--- config.mk ---
export PLATFORM = ihp-sg13g2
export DESIGN_NAME = seg_scan_capture_flat
export DESIGN_NICKNAME = d
export VERILOG_FILES = /design/src/rtl/seg_scan_capture_if.sv /design/src/rtl/seg_scan_capture.sv /design/src/flat_wrapper.sv
export SDC_FILE = /design/constraint.sdc
export NUM_CORES = 1
export LEC_CHECK = 0
export ABC_AREA = 1
export BUFFER_PORTS_ARGS = -buffer_cell sg13g2_buf_4
export CAP_MARGIN = 20
export CELL_PAD_IN_SITES_DETAIL_PLACEMENT = 1
export CELL_PAD_IN_SITES_GLOBAL_PLACEMENT = 1
export CORE_AREA = 18 18 119 122
export CTS_BUF_LIST = sg13g2_buf_8
export DETAILED_ROUTE_END_ITERATION = 7
export DIE_AREA = 0 0 137 140
export GPL_TIMING_DRIVEN = 0
export PLACE_DENSITY = 0.78
export SYNTH_ARGS = -nofsm -noshare
export SYNTH_HDL_FRONTEND = slang
export SYNTH_SLANG_ARGS = --single-unit
--- constraint.sdc ---
create_clock -name clk -period 1.15 [get_ports clk]
set_clock_uncertainty 0.15 [all_clocks]
set_input_delay 0.1725 -clock clk [delete_from_list [all_inputs] [get_ports clk]]
set_output_delay 0.1725 -clock clk [all_outputs]
set_load 0.02 [all_outputs]
--- src/rtl/seg_scan_capture_if.sv ---
// Scan-bus capture interface.
//   seg_in      : segment lines gfedcba, 1 = lit
//   dig_sel     : one-hot digit select
//   digits_bcd  : captured code per digit, digit i in [4i+3:4i]
//   digit_err   : per-digit illegal-pattern flag from the last capture
//   frame_valid : every digit captured at least once since reset
//   update      : one-cycle capture pulse
//   update_idx  : digit written by the current update pulse
// master drives the scan bus, slave is the capture block.
interface seg_scan_capture_if #(
  parameter int NUM_DIGITS = 4
);
  localparam int IDX_W = (NUM_DIGITS > 1) ? $clog2(NUM_DIGITS) : 1;

  logic [6:0]              seg_in;
  logic [NUM_DIGITS-1:0]   dig_sel;
  logic [4*NUM_DIGITS-1:0] digits_bcd;
  logic [NUM_DIGITS-1:0]   digit_err;
  logic                    frame_valid;
  logic                    update;
  logic [IDX_W-1:0]        update_idx;

  modport master (
    output seg_in, dig_sel,
    input  digits_bcd, digit_err, frame_valid, update, update_idx
  );

  modport slave (
    input  seg_in, dig_sel,
    output digits_bcd, digit_err, frame_valid, update, update_idx
  );
endinterface

--- src/rtl/seg_scan_capture.sv ---
// Seven-segment scan-bus readback. Watches the multiplexed segment/select
// pair, waits until it has been stable for STABLE_CYCLES clocks, then
// decodes the segments back to a BCD code for the selected digit.
//   clk : rising-edge clock
//   rst : asynchronous active-high reset
//   bus : seg_scan_capture_if slave (scan bus in, captured digits out)

// Per-digit capture register: code, error flag and "captured once" flag.
//   wr_i   : write strobe for this digit
//   code_i : decoded code to store
//   err_i  : decoded pattern was illegal
//   bcd_o / err_o / seen_o : stored state
module seg_scan_digit (
  input  logic       clk,
  input  logic       rst,
  input  logic       wr_i,
  input  logic [3:0] code_i,
  input  logic       err_i,
  output logic [3:0] bcd_o,
  output logic       err_o,
  output logic       seen_o
);
  logic [3:0] bcd_q;
  logic       err_q;
  logic       seen_q;

  always_ff @(posedge clk or posedge rst) begin
    if (rst) begin
      bcd_q  <= 4'hF;
      err_q  <= 1'b0;
      seen_q <= 1'b0;
    end else if (wr_i) begin
      bcd_q  <= code_i;
      err_q  <= err_i;
      seen_q <= 1'b1;
    end
  end

  assign bcd_o  = bcd_q;
  assign err_o  = err_q;
  assign seen_o = seen_q;
endmodule

module seg_scan_capture #(
  parameter int NUM_DIGITS    = 4,
  parameter int STABLE_CYCLES = 3
) (
  input  logic                clk,
  input  logic                rst,
  seg_scan_capture_if.slave   bus
);
  localparam int IDX_W = (NUM_DIGITS > 1) ? $clog2(NUM_DIGITS) : 1;
  localparam int CNT_W = $clog2(STABLE_CYCLES + 1);
  localparam logic [CNT_W-1:0] CNT_MAX = CNT_W'(STABLE_CYCLES);

  // Segment pattern (gfedcba) -> {err, code}. Dark digit reads as blank F.
  function automatic logic [4:0] seg_decode(input logic [6:0] seg);
    logic [4:0] r;
    case (seg)
      7'b0111111: r = {1'b0, 4'h0};
      7'b0000110: r = {1'b0, 4'h1};
      7'b1011011: r = {1'b0, 4'h2};
      7'b1001111: r = {1'b0, 4'h3};
      7'b1100110: r = {1'b0, 4'h4};
      7'b1101101: r = {1'b0, 4'h5};
      7'b1111101: r = {1'b0, 4'h6};
      7'b0000111: r = {1'b0, 4'h7};
      7'b1111111: r = {1'b0, 4'h8};
      7'b1101111: r = {1'b0, 4'h9};
      7'b0000000: r = {1'b0, 4'hF};
      default:    r = {1'b1, 4'hE};
    endcase
    return r;
  endfunction

  // Held pair and stability counter
  logic [6:0]            seg_q, seg_d;
  logic [NUM_DIGITS-1:0] sel_q, sel_d;
  logic [CNT_W-1:0]      cnt_q, cnt_d;
  logic                  match;
  logic                  hit;
  logic                  sel_ok;
  logic                  cap;
  logic [NUM_DIGITS-1:0] wr;
  logic [IDX_W-1:0]      idx_d;
  logic [4:0]            dec;

  // Output-side registers
  logic                  update_q;
  logic [IDX_W-1:0]      update_idx_q;
  logic                  frame_valid_q;

  logic [NUM_DIGITS-1:0][3:0] bcd;
  logic [NUM_DIGITS-1:0]      err;
  logic [NUM_DIGITS-1:0]      seen;

  always_comb begin
    match = (bus.seg_in == seg_q) && (bus.dig_sel == sel_q);
    seg_d = seg_q;
    sel_d = sel_q;
    cnt_d = cnt_q;
    if (match) begin
      if (cnt_q != CNT_MAX) cnt_d = cnt_q + CNT_W'(1);
    end else begin
      seg_d = bus.seg_in;
      sel_d = bus.dig_sel;
      cnt_d = CNT_W'(1);
    end
    // Capture only on the edge the count first reaches the target; a
    // saturated count on an unchanged pair must not fire again. A reload
    // to 1 counts as "reaching" it when STABLE_CYCLES is 1.
    hit    = (cnt_d == CNT_MAX) && (!match || (cnt_q != CNT_MAX));
    sel_ok = (sel_d != '0) && ((sel_d & (sel_d - NUM_DIGITS'(1))) == '0);
    cap    = hit && sel_ok;
    wr     = cap ? sel_d : '0;
    dec    = seg_decode(seg_d);
  end

  // One-hot to index; only meaningful when cap is set
  always_comb begin
    idx_d = '0;
    for (int i = 0; i < NUM_DIGITS; i++)
      if (sel_d[i]) idx_d = idx_d | IDX_W'(i);
  end

  always_ff @(posedge clk or posedge rst) begin
    if (rst) begin
      seg_q         <= '0;
      sel_q         <= '0;
      cnt_q         <= '0;
      update_q      <= 1'b0;
      update_idx_q  <= '0;
      frame_valid_q <= 1'b0;
    end else begin
      seg_q         <= seg_d;
      sel_q         <= sel_d;
      cnt_q         <= cnt_d;
      update_q      <= cap;
      if (cap) update_idx_q <= idx_d;
      frame_valid_q <= frame_valid_q | (&(seen | wr));
    end
  end

  genvar gi;
  generate
    for (gi = 0; gi < NUM_DIGITS; gi++) begin : g_dig
      seg_scan_digit u_dig (
        .clk    (clk),
        .rst    (rst),
        .wr_i   (wr[gi]),
        .code_i (dec[3:0]),
        .err_i  (dec[4]),
        .bcd_o  (bcd[gi]),
        .err_o  (err[gi]),
        .seen_o (seen[gi])
      );
    end
  endgenerate

  assign bus.digits_bcd  = bcd;
  assign bus.digit_err   = err;
  assign bus.frame_valid = frame_valid_q;
  assign bus.update      = update_q;
  assign bus.update_idx  = update_idx_q;
endmodule

--- src/flat_wrapper.sv ---
// flat-port wrapper written by rule: the top's interface ports become plain ports
module seg_scan_capture_flat 
#(
  parameter int NUM_DIGITS    = 4,
  parameter int STABLE_CYCLES = 3
)
  (clk, rst, bus_seg_in, bus_dig_sel, bus_digits_bcd, bus_digit_err, bus_frame_valid, bus_update, bus_update_idx);
  seg_scan_capture_if #(.NUM_DIGITS(NUM_DIGITS)) bus_i ();
  input  logic clk;
  input  logic rst;
  input wire logic [$bits(bus_i.seg_in)-1:0] bus_seg_in;
  input wire logic [$bits(bus_i.dig_sel)-1:0] bus_dig_sel;
  output wire logic [$bits(bus_i.digits_bcd)-1:0] bus_digits_bcd;
  output wire logic [$bits(bus_i.digit_err)-1:0] bus_digit_err;
  output wire logic [$bits(bus_i.frame_valid)-1:0] bus_frame_valid;
  output wire logic [$bits(bus_i.update)-1:0] bus_update;
  output wire logic [$bits(bus_i.update_idx)-1:0] bus_update_idx;
  assign bus_i.seg_in = bus_seg_in;
  assign bus_i.dig_sel = bus_dig_sel;
  assign bus_digits_bcd = bus_i.digits_bcd;
  assign bus_digit_err = bus_i.digit_err;
  assign bus_frame_valid = bus_i.frame_valid;
  assign bus_update = bus_i.update;
  assign bus_update_idx = bus_i.update_idx;
  seg_scan_capture #(.NUM_DIGITS(NUM_DIGITS), .STABLE_CYCLES(STABLE_CYCLES)) u_core (.clk(clk), .rst(rst), .bus(bus_i));
endmodule
--- ihp-sg13g2_excerpts/config.mk ---
# Excerpt of ihp-sg13g2/config.mk
# The design's config.mk overrides what is set with ?=.
export DONT_USE_CELLS += \
sg13g2_lgcp_1 \
sg13g2_sighold \
sg13g2_slgcp_1 \
sg13g2_dfrbp_2
export IO_PLACER_V ?= Metal2
export IO_PLACER_H ?= Metal3
export MIN_ROUTING_LAYER    ?= Metal2
export MAX_ROUTING_LAYER    ?= Metal5
--- ihp-sg13g2_excerpts/tech.lef ---
# Excerpt of ihp-sg13g2/lef/sg13g2_tech.lef
LAYER Metal2
  TYPE ROUTING ;
  DIRECTION VERTICAL ;
  PITCH 0.48 ;
  WIDTH 0.20 ;
END Metal2
LAYER Metal3
  TYPE ROUTING ;
  DIRECTION HORIZONTAL ;
  PITCH 0.42 ;
  WIDTH 0.20 ;
END Metal3
LAYER Metal4
  TYPE ROUTING ;
  DIRECTION VERTICAL ;
  PITCH 0.48 ;
  WIDTH 0.20 ;
END Metal4
LAYER Metal5
  TYPE ROUTING ;
  DIRECTION HORIZONTAL ;
  PITCH 0.42 ;
  WIDTH 0.20 ;
END Metal5
# Excerpt of ihp-sg13g2/lef/sg13g2_stdcell.lef
SITE CoreSite
  CLASS CORE ;
  SIZE 0.48 BY 3.78 ;
END CoreSite
--- ihp-sg13g2_excerpts/setRC.tcl ---
# Excerpt of ihp-sg13g2/setRC.tcl
# kohm/um and pF/um, for estimates until the routed wires are extracted.
set_layer_rc -layer Metal2 -resistance 2.53519E-03 -capacitance 1.69121E-04
set_layer_rc -layer Metal3 -resistance 1.54329E-03 -capacitance 1.82832E-04
set_layer_rc -layer Metal4 -resistance 6.31424E-04 -capacitance 1.66454E-04
set_layer_rc -layer Metal5 -resistance 6.84051E-04 -capacitance 8.57431E-05
set_wire_rc -signal -resistance 2.07259E-03 -capacitance 1.73072E-04
set_wire_rc -clock -resistance 2.48603E-03 -capacitance 1.44812E-04
--- ihp-sg13g2_excerpts/cells.lib ---
/* Parts of the Liberty data used for synthesis and timing (excerpt, values as in the source). It
   holds, for a selection of cell families, the type with the most total area after synthesis of run
   1. It also covers part of the worst setup path after layout of run 1. Some of that path's arcs
   have their delay table, in full. The other tables are samples, cut to their first index points.
   Everything else is left out. */
/* ihp-sg13g2/lib/sg13g2_stdcell_typ_1p20V_25C.lib */
library (sg13g2_stdcell_typ_1p20V_25C) {
  delay_model : table_lookup;
  capacitive_load_unit (1,pf);
  leakage_power_unit : "1pW";
  time_unit : "1ns";
  voltage_unit : "1V";
  input_threshold_pct_fall : 50;
  input_threshold_pct_rise : 50;
  nom_temperature : 25;
  nom_voltage : 1.2;
  output_threshold_pct_fall : 50;
  output_threshold_pct_rise : 50;
  slew_lower_threshold_pct_fall : 20;
  slew_lower_threshold_pct_rise : 20;
  slew_upper_threshold_pct_fall : 80;
  slew_upper_threshold_pct_rise : 80;
  operating_conditions (sg13g2_stdcell_typ_1p20V_25C) {
    process : 1;
    temperature : 25;
    voltage : 1.2;
  }
  lu_table_template (TIMING_DELAY_7x7ds1) {
    variable_1 : input_net_transition;
    variable_2 : total_output_net_capacitance;
  }
  power_lut_template (passive_POWER_7x1ds1) {
    variable_1 : input_transition_time;
  }
  cell (sg13g2_buf_8) {
    area : 23.5872;
    pin (X) {
      direction : "output";
      function : "A";
      timing () {
        related_pin : "A";
        timing_sense : positive_unate;
        timing_type : combinational;
        cell_rise (TIMING_DELAY_7x7ds1) {
          index_1 ("0.0186, 0.0966, 0.174, 0.3294, 0.6408, 1.263, 2.5074");
          index_2 ("0.001, 0.1872, 0.312, 0.5184, 0.864, 1.44, 2.4");
          values ( \
            "0.0558704, 0.128711, 0.172578, 0.244419, 0.365035, 0.565099, 0.898737", \
            "0.0936785, 0.167695, 0.211413, 0.283443, 0.403843, 0.604508, 0.938082", \
            "0.118276, 0.194256, 0.23788, 0.309986, 0.430223, 0.630608, 0.964049", \
            "0.153844, 0.234287, 0.277558, 0.348997, 0.468887, 0.668695, 1.00243", \
            "0.202884, 0.292883, 0.335451, 0.406911, 0.526009, 0.725633, 1.05896", \
            "0.269509, 0.377137, 0.419155, 0.489546, 0.608051, 0.806617, 1.13888", \
            "0.359444, 0.487487, 0.536873, 0.606497, 0.725066, 0.923544, 1.25452" \
          );
        }
      }
    }
    pin (A) {
      direction : "input";
      capacitance : 0.00856578;
      rise_capacitance : 0.00870885;
      fall_capacitance : 0.00842272;
    }
  }
  cell (sg13g2_dfrbpq_1) {
    area : 48.9888;
    cell_leakage_power : 510.516;
    pin (Q) {
      direction : "output";
      function : "IQ";
      timing () {
        related_pin : "CLK";
        timing_sense : non_unate;
        timing_type : rising_edge;
        cell_rise (TIMING_DELAY_7x7ds1) {
          index_1 ("0.0186, 0.0966, 0.174, 0.3294, 0.6408, 1.263, 2.5074");
          index_2 ("0.001, 0.0234, 0.039, 0.0648, 0.108, 0.18, 0.3");
          values ( \
            "0.156312, 0.221556, 0.264872, 0.336742, 0.456284, 0.655461, 0.98727", \
            "0.193883, 0.259702, 0.303134, 0.374646, 0.494267, 0.693571, 1.02603", \
            "0.219552, 0.28525, 0.328671, 0.400172, 0.519756, 0.718981, 1.05283", \
            "0.258003, 0.323679, 0.367198, 0.438686, 0.558207, 0.75734, 1.0894", \
            "0.313349, 0.378983, 0.422406, 0.494019, 0.613563, 0.812697, 1.14462", \
            "0.389671, 0.455303, 0.498808, 0.570266, 0.689911, 0.889149, 1.22102", \
            "0.492522, 0.55849, 0.601935, 0.673454, 0.793027, 0.992345, 1.32417" \
          );
        }
      }
    }
    pin (CLK) {
      direction : "input";
      capacitance : 0.00276968;
      rise_capacitance : 0.00296935;
      fall_capacitance : 0.00253673;
      internal_power () {
        rise_power (passive_POWER_7x1ds1) {
          index_1 ("0.0186, 0.0966");
          values ( \
            "0.0110468, 0.0106605" \
          );
        }
      }
    }
    pin (D) {
      direction : "input";
      capacitance : 0.00141962;
      rise_capacitance : 0.00140953;
      fall_capacitance : 0.00142972;
    }
    pin (RESET_B) {
      direction : "input";
      capacitance : 0.00508666;
      rise_capacitance : 0.00509659;
      fall_capacitance : 0.00507838;
    }
    ff (IQ,IQN) {
      clear : "RESET_B'";
      clocked_on : "CLK";
      next_state : "D";
    }
  }
  cell (sg13g2_inv_1) {
    area : 5.4432;
    cell_leakage_power : 63.0032;
    pin (Y) {
      direction : "output";
      function : "!(A)";
    }
    pin (A) {
      direction : "input";
      capacitance : 0.00286745;
      rise_capacitance : 0.0029192;
      fall_capacitance : 0.00281571;
    }
  }
  cell (sg13g2_nand2_1) {
    area : 7.2576;
    cell_leakage_power : 81.2456;
    pin (Y) {
      direction : "output";
      function : "!(A*B)";
    }
    pin (A) {
      direction : "input";
      capacitance : 0.00288593;
      rise_capacitance : 0.00292764;
      fall_capacitance : 0.00284422;
    }
    pin (B) {
      direction : "input";
      capacitance : 0.00297812;
      rise_capacitance : 0.00309603;
      fall_capacitance : 0.0028602;
    }
  }
}
==> Use of the excerpt's cells after synthesis of run 1 <==
{ "synth_cells_by_type": {"columns": ["lib_cell", "count", "area_um2"], "rows": [
  ["dfrbpq_1", 41, 2008.5],
  ["nand2_1", 38, 275.8],
  ["inv_1", 30, 163.3],
  ["buf_8", 1, 23.6],
  ["types not in the excerpt (18)", 101, 976.1],
  ["all cells", 211, 3447.4]
]} }

==> Worst setup path after layout of run 1, arc by arc <==
Extracted parasitics: loads include the wires, and delays are computed at the effective capacitance, not at the whole load.
{ "layout_path_start": {"path_kind": "register to register", "launch_clk_at_ns": 0.1716} }
{ "layout_arcs": {"columns": ["lib_cell", "pins", "edges", "input_wire_delay_ns", "in_slew_ns", "fanout", "output_load_pF", "cell_delay_ns", "out_arrival_ns"], "rows": [
  ["dfrbpq_1", "CLK to Q", "rise to rise", 0.0000, 0.0273, 1, 0.0061, 0.1754, 0.3470],
  ["xnor2_1", "B to Y", "rise to rise", 0.0001, 0.0355, 1, 0.0076, 0.0949, 0.4420],
  ["nand2_2", "B to Y", "rise to fall", 0.0001, 0.0914, 1, 0.0112, 0.0806, 0.5227],
  ["nor2_2", "A to Y", "fall to rise", 0.0002, 0.0547, 1, 0.0066, 0.0676, 0.5905],
  ["nand2_2", "A to Y", "rise to fall", 0.0000, 0.0498, 2, 0.0091, 0.0552, 0.6457],
  ["nor3_2", "B to Y", "fall to rise", 0.0001, 0.0429, 2, 0.0140, 0.1310, 0.7768],
  ["buf_8", "A to X", "rise to rise", 0.0001, 0.1206, 7, 0.0414, 0.1172, 0.8942],
  ["nand2_2", "A to Y", "rise to fall", 0.0011, 0.0370, 4, 0.0250, 0.0877, 0.9830],
  ["inv_4", "A to Y", "fall to rise", 0.0004, 0.0854, 8, 0.0459, 0.0732, 1.0566],
  ["nand2_1", "B to Y", "rise to fall", 0.0003, 0.0638, 1, 0.0037, 0.0614, 1.1183],
  ["o21ai_1", "B1 to Y", "fall to rise", 0.0000, 0.0652, 1, 0.0018, 0.0434, 1.1617]
]} }
{ "layout_path_end": {"t_arrival_ns": 1.1618, "t_required_ns": 1.0485, "path_slack_ns": -0.1133} }

==> impl_metrics.tcl, run 1 <==
set metrics [dict create \
    wl_per_cell_um 22.4 \
    post-route-min-period_ps 1260 \
    power_uw 3040 \
    grt_pass1_wl_um 11000 \
    track_usage 0.0512 \
    io_pins 37 \
    cp_data_required_time_ps 1050 \
    crit_path_start "u_core.sel_q[3]" \
    die_w_um 137 \
    start_util 0.337 \
    place.port_buffers 36 \
    avgViaCountPerCell 5.32 \
    clock_latency_ps 170 \
    slowest_delay_ps 180 \
    regToRegEndpoint "u_core.g_dig[3].u_dig.bcd_o[0]" \
    mappedNetlistArea_um2 3450 \
    via_count 1575 \
    firstDrtPassIters 4 \
    antenna_cells 0 \
    max_freq_mhz 792 \
    period_share 1.10 \
    p_per_area_nw_per_um2 644 \
    crit_path_start_kind "flop" \
    final_cell_area_um2 4710 \
    worstPathMaxFanout 8 \
    r2r_slack_ps -110 \
    drtIter0Drc 75 \
    drt-metal2-wl_um 3690 \
    cts.sinks 41 \
    p_leak_uw 0.344 \
    slew_violations 0 \
    dpl_cell_area_um2 4060 \
    die-area_um2 19200 \
    drc 0 \
    place_congestion 0.499 \
    netlist_instances 211 \
    clockBufferDepth 2 \
    hold_viol 0 \
    rsz0062_at_grt "yes" \
    cp_slowest_cell "dfrbpq_1" \
    hp-class "input port to flop" \
    synth_top_area_share 0.583 \
    cts_tree "done" \
    drv_fanout 0 \
    cp-endpoint "u_core.g_dig[3].u_dig.bcd_o[0]" \
    path_common_cell "nand2_2" \
    h-tree-depth 3 \
    cts_buffers 9 \
    crit_family "simple AND/OR/NAND/NOR gates" \
    rr_startpoint "u_core.sel_q[3]" \
    synth_area_leaders "dfrbpq_1 58%, nand2_1 8.0%, inv_1 4.7%, nor2_1 4.6%, a21oi_1 3.9%" \
    drv_cap 0 \
    min_path_cells 3 \
    root_buffer "buf_8" \
    synthToLayoutAreaGrowth_pct 36.7 \
    crit_type "flop to flop" \
    setup_ws_ps -113 \
    die_y_um 140 \
    dr_wl_metal3_um 2900 \
    core_um2 10200 \
    num_rows 27 \
    antenna_left 0 \
    ys_seq_elements 41 \
    synth_top_area_cell "dfrbpq_1" \
    grt-ovfl-total 0 \
    grt_pass1_vias 1773 \
    end_kind "flop" \
    status "finished, violations left" \
    ys_warn_count 1 \
    dp_hpwl_um 4850 \
    max_slew_margin 0.904 \
    grt_max_degree 9 \
    dpl_worst_slack_ps -435 \
    dr_wl_metal4_um 26 \
    holdWs_ps 87.9 \
    antenna_found_initial 0 \
    ys_types 22 \
    fin_nets 304 \
    ff2ff_path_depth 10 \
    cp_cell_sequence "xnor2_1 > nand2_2 > nor2_2 > nand2_2 > nor3_2 > buf_8 > nand2_2 > inv_4 > nand2_1 > o21ai_1" \
    path_clk_slew_ps 30 \
    tap_cells 0 \
    tightest_slew_ps 241 \
    crit_cells 10 \
    syn_nets 224 \
    ys_seq_area_frac 0.583 \
    drive_gt1_frac 0.318 \
    arrival_ps 1160 \
    violations "negative setup slack" \
    peakVddDrop_mv 5.56 \
    synth.avg_cell_area_um2 16.3 \
    setup_viol 23 \
    path_buf_inv 2 \
    drt-total-wl_um 6620 \
]
[registers in the layout (all words and copies together) (netlist names)]
register / count
u_core.sel_q: 4
u_core.g_dig.u_dig.seen_o: 4
u_core.seg_q: 7
u_core.bus.frame_valid: 1
u_core.g_dig.u_dig.bcd_o: 16
u_core.g_dig.u_dig.err_o: 4
u_core.cnt_q: 2
u_core.bus.update_idx: 2
u_core.bus.update: 1
[where the power goes]
part	switching (µW)	internal, µW	total [µW]
Combinational	87.2	79.6	167
Clock	389	593	982
Sequential	4.42	1880	1890
Total	481	2560	3040
[Yosys cell counts, drive strengths merged]
cell and number:
xor2 6, o21ai 14, nand3 5, nor3 9
dfrbpq 41, buf 5, a21oi 15, xnor2 6
nand3b 1, or2 1, nand2b 2, and3 1
nor2 25, nand2 44, nor4 1, nand4 1
inv 34
[worst min-delay path, cell delays in order]
cell     delay [ps]
buf_4            80
nand2_2          60
o21ai_1          60
[worst min path at each step]
stage / startpoint / endpoint / slack, ps
6_report: bus_dig_sel[2] / u_core.g_dig[2].u_dig.err_o / 90
3_5_place_dp: bus_seg_in[4] / u_core.seg_q[4] / 120
4_1_cts: bus_dig_sel[0] / u_core.g_dig[0].u_dig.seen_o / 90
3_3_place_gp: bus_seg_in[4] / u_core.seg_q[4] / 120
2_1_floorplan: bus_seg_in[0] / u_core.seg_q[0] / 50
5_1_grt: bus_dig_sel[2] / u_core.g_dig[2].u_dig.err_o / 100
[timing repair]
| item | 4_1_cts | 5_1_grt |
|---|---|---|
| pin swaps | 6 | 2 |
| hold buffers | 11 | 0 |
| gates resized for setup | 9 | 17 |
| endpoints found under the setup margin | 27 | 28 |
| endpoints found under the hold margin | 11 | 0 |
| setup buffers | 11 | 2 |
[final cells by class]
| type | instances | area (µm²) |
|---|---|---|
| Clock inverter | 7 | 38.1 |
| Buffer | 5 | 52.6 |
| Multi-Input combinational cell | 131 | 1290 |
| Clock buffer | 9 | 212 |
| Fill cell | 721 | 5520 |
| Inverter | 34 | 210 |
| Sequential cell | 41 | 2010 |
| Timing Repair Buffer | 69 | 898 |
[cell families (layout without fill, tap and decap cells)]
logic type             count (synthesis)  after routing  synth area share
buffers and inverters                 39            124            0.0753
flip-flops                            41             41             0.583
AND/OR/NAND/NOR                       90             90             0.215
AO/OA/AOI/OAI                         29             29            0.0763
XOR/XNOR                              12             12            0.0505
[metal layers]
layer	share of wire	vias to the layer above	global-route usage
Metal5	0	-	0
Metal4	0.0039	0	0
Metal3	0.44	10	0.0789
Metal2	0.56	712	0.133
Metal1	-	853	-
[stage by stage]
stage                      util  setup TNS (ps)  std cells
after detailed placement  0.396           -9440        256
final                     0.460           -2010        296
after CTS                 0.451           -1660        294
after global placement    0.390           -9350        247
after global routing      0.460           -4420        296
after floorplan               -           -1880        211
[layout by cell type (no fill, tap or decap)]
| cell | instances |
|---|---|
| buf_1 | 20 |
| xor2_1 | 6 |
| buf_8 | 11 |
| and3_1 | 1 |
| inv_2 | 2 |
| buf_4 | 38 |
| nand3b_1 | 1 |
| nor3_1 | 7 |
| xnor2_1 | 6 |
| nor2_1 | 12 |
| nand3_1 | 5 |
| nor2_2 | 13 |
| nand2b_1 | 2 |
| inv_1 | 35 |
| dlygate4sd3_1 | 11 |
| nor3_2 | 2 |
| o21ai_1 | 14 |
| buf_2 | 3 |
| or2_1 | 1 |
| nand2_1 | 29 |
| inv_4 | 4 |
| nand4_1 | 1 |
| a21oi_2 | 5 |
| a21oi_1 | 10 |
| nor4_2 | 1 |
| dfrbpq_1 | 41 |
| nand2_2 | 15 |
No activity file was read; power rests on OpenSTA's default activity.
==> run 2: changes to the inputs <==
MAX_ROUTING_LAYER = Metal4   (was unset)
==> run 2 against run 1 <==
  * First-iteration DRC count down 16%
  * Clock power about the same
  * The flow still finishes with violations (negative setup slack)
  * Die area unchanged
  * Maximum frequency up 0.38%
  * Final cell count unchanged
  * Flip-flop and latch count unchanged
==> impl_metrics.tcl, run 2 (synthesis results as in run 1) <==
set metrics [dict create \
    hold_viol 0 \
    firstDrtPassIters 4 \
    start_util 0.337 \
    dr_wl_metal3_um 2880 \
    power_uw 3040 \
    multiInputGateArea_um2 1280 \
    slowest_delay_ps 180 \
    slew_violations 0 \
    path_clk_slew_ps 30 \
    die_w_um 137 \
    cp_slowest_cell "dfrbpq_1" \
    path_buf_inv 2 \
    grt_pass1_wl_um 11100 \
    layout_commonest_cell "dfrbpq_1" \
    crit_type "flop to flop" \
    end_kind "flop" \
    drive_gt1_frac 0.311 \
    pwr-share-comb 0.055 \
    wl_per_cell_um 22.3 \
    place_congestion 0.617 \
    tap_cells 0 \
    die_y_um 140 \
    drv_cap 0 \
    antenna_found_initial 0 \
    fin_util 0.459 \
    hp-class "input port to flop" \
    drt-total-wl_um 6600 \
    antenna_left 0 \
    dr_wl_metal4_um 23 \
    max_freq_mhz 795 \
    place.port_buffers 36 \
    core_um2 10200 \
    max_slew_margin 0.901 \
    worstPathMaxFanout 8 \
    place_inst 256 \
    grt-ovfl-total 0 \
    p_leak_uw 0.345 \
    num-fill-cells 721 \
    post-route-min-period_ps 1260 \
    dp_hpwl_um 4850 \
    cp_data_required_time_ps 1050 \
    cts.sinks 41 \
    p_clk_frac 0.323 \
    h-tree-depth 3 \
    drt-metal2-wl_um 3690 \
    drtIter0Drc 63 \
    rsz0062_at_grt "yes" \
    p_per_area_nw_per_um2 646 \
    grt_pass1_vias 1776 \
    largest_register_ff_count 16 \
    drv_fanout 0 \
    avgViaCountPerCell 5.29 \
    final_cell_mix "41 x dfrbpq_1, 38 x buf_4, 35 x inv_1, 29 x nand2_1, 20 x buf_1" \
    io_pins 37 \
    clock_latency_ps 170 \
    num_rows 27 \
    r2r_slack_ps -110 \
    setup_ws_ps -108 \
    grt_max_degree 9 \
    violations "negative setup slack" \
    drc 0 \
    cp_cell_sequence "xnor2_1 > nand2_2 > nor2_2 > nand2_2 > nor3_2 > buf_8 > nand2_2 > inv_4 > nand2_1 > o21ai_1" \
    clockBufferDepth 2 \
    cts_buffers 9 \
    fin_nets 304 \
    ff_latch_area_um2 2010 \
    synthToLayoutAreaGrowth_pct 36.4 \
    crit_path_start_kind "flop" \
    via_count 1565 \
    intPower_uw 2560 \
    holdWs_ps 86.2 \
    root_buffer "buf_8" \
    cts_tree "done" \
    swShare 0.158 \
    antenna_cells 0 \
    path_common_cell "nand2_2" \
    crit_family "simple AND/OR/NAND/NOR gates" \
    arrival_ps 1160 \
    p_sw_uw 479 \
    setup_viol 23 \
    period_share 1.09 \
    tightest_slew_ps 249 \
    fin_cells 296 \
    die-area_um2 19200 \
    track_usage 0.0719 \
    peakVddDrop_mv 5.55 \
    power_frac_seq 0.622 \
    status "finished, violations left" \
]
run 2: changes by cell type in the layout (fill, tap and decap cells not counted):
cell	delta
a21oi_1	+2
a21oi_2	-2
run 2: final timing paths:
kind,startpoint,end,cells past startpoint
setup / recovery,u_core.sel_q[3],u_core.g_dig[3].u_dig.bcd_o[0],10
hold / removal,bus_dig_sel[2],u_core.g_dig[2].u_dig.err_o,3
setup reg to reg,u_core.sel_q[3],u_core.g_dig[3].u_dig.bcd_o[0],10
hold reg to reg,u_core.g_dig[3].u_dig.err_o,u_core.g_dig[3].u_dig.err_o,2
max in group asynchronous,rst,u_core.seg_q[3],4
min in group asynchronous,rst,u_core.g_dig[0].u_dig.bcd_o[3],3
run 2: cell type report:
| cell class | instances | area share |
|---|---|---|
| repair buffers | 69 | 0.191 |
| inverters | 34 | 0.0448 |
| clock buffers | 9 | 0.0451 |
| plain buffers | 5 | 0.0112 |
| multi-input cells | 131 | 0.273 |
| flip-flops and latches | 41 | 0.427 |
| clock inverters | 7 | 0.00810 |
run 2: per-layer routing:
| metal | GRT usage | up-vias | part of all wire |
|---|---|---|---|
| Metal5 | - | - | 0 |
| Metal4 | 0 | 0 | 0.0035 |
| Metal3 | 0.0802 | 8 | 0.44 |
| Metal2 | 0.132 | 702 | 0.56 |
| Metal1 | - | 855 | - |
run 2: power by group through the flow:
stage,Sequential (µW),Clock [µW],Combinational [µW]
global route,1890,1060,186
CTS,1890,1000,164
finish,1890,981,166
floorplan,1900,0,69.3
global placement,1900,0,124
detailed placement,1900,0,133
run 2: timing repair:
action / 4_1_cts / 5_1_grt
setup buffers: 11 / 2
pin swaps: 6 / 2
gates resized for setup: 9 / 15
endpoints found under the hold margin: 11 / 0
hold buffers: 11 / 0
endpoints found under the setup margin: 27 / 28
run 2: metrics by stage:
stage | setup slack, ps | instance area, µm² | TNS [ps]
detailed placement | -435 | 4060 | -9440
finish | -108 | 4700 | -1870
floorplan | -107 | 3470 | -1880
global route | -210 | 4700 | -4430
CTS | -95.2 | 4620 | -1660
global placement | -402 | 3990 | -9350
run 2: worst reg2reg max path, stage delays in order, from the launching register on:
cell,delay (ps)
dfrbpq_1,180
xnor2_1,90
nand2_2,80
nor2_2,70
nand2_2,60
nor3_2,130
buf_8,120
nand2_2,90
inv_4,70
nand2_1,60
o21ai_1,40
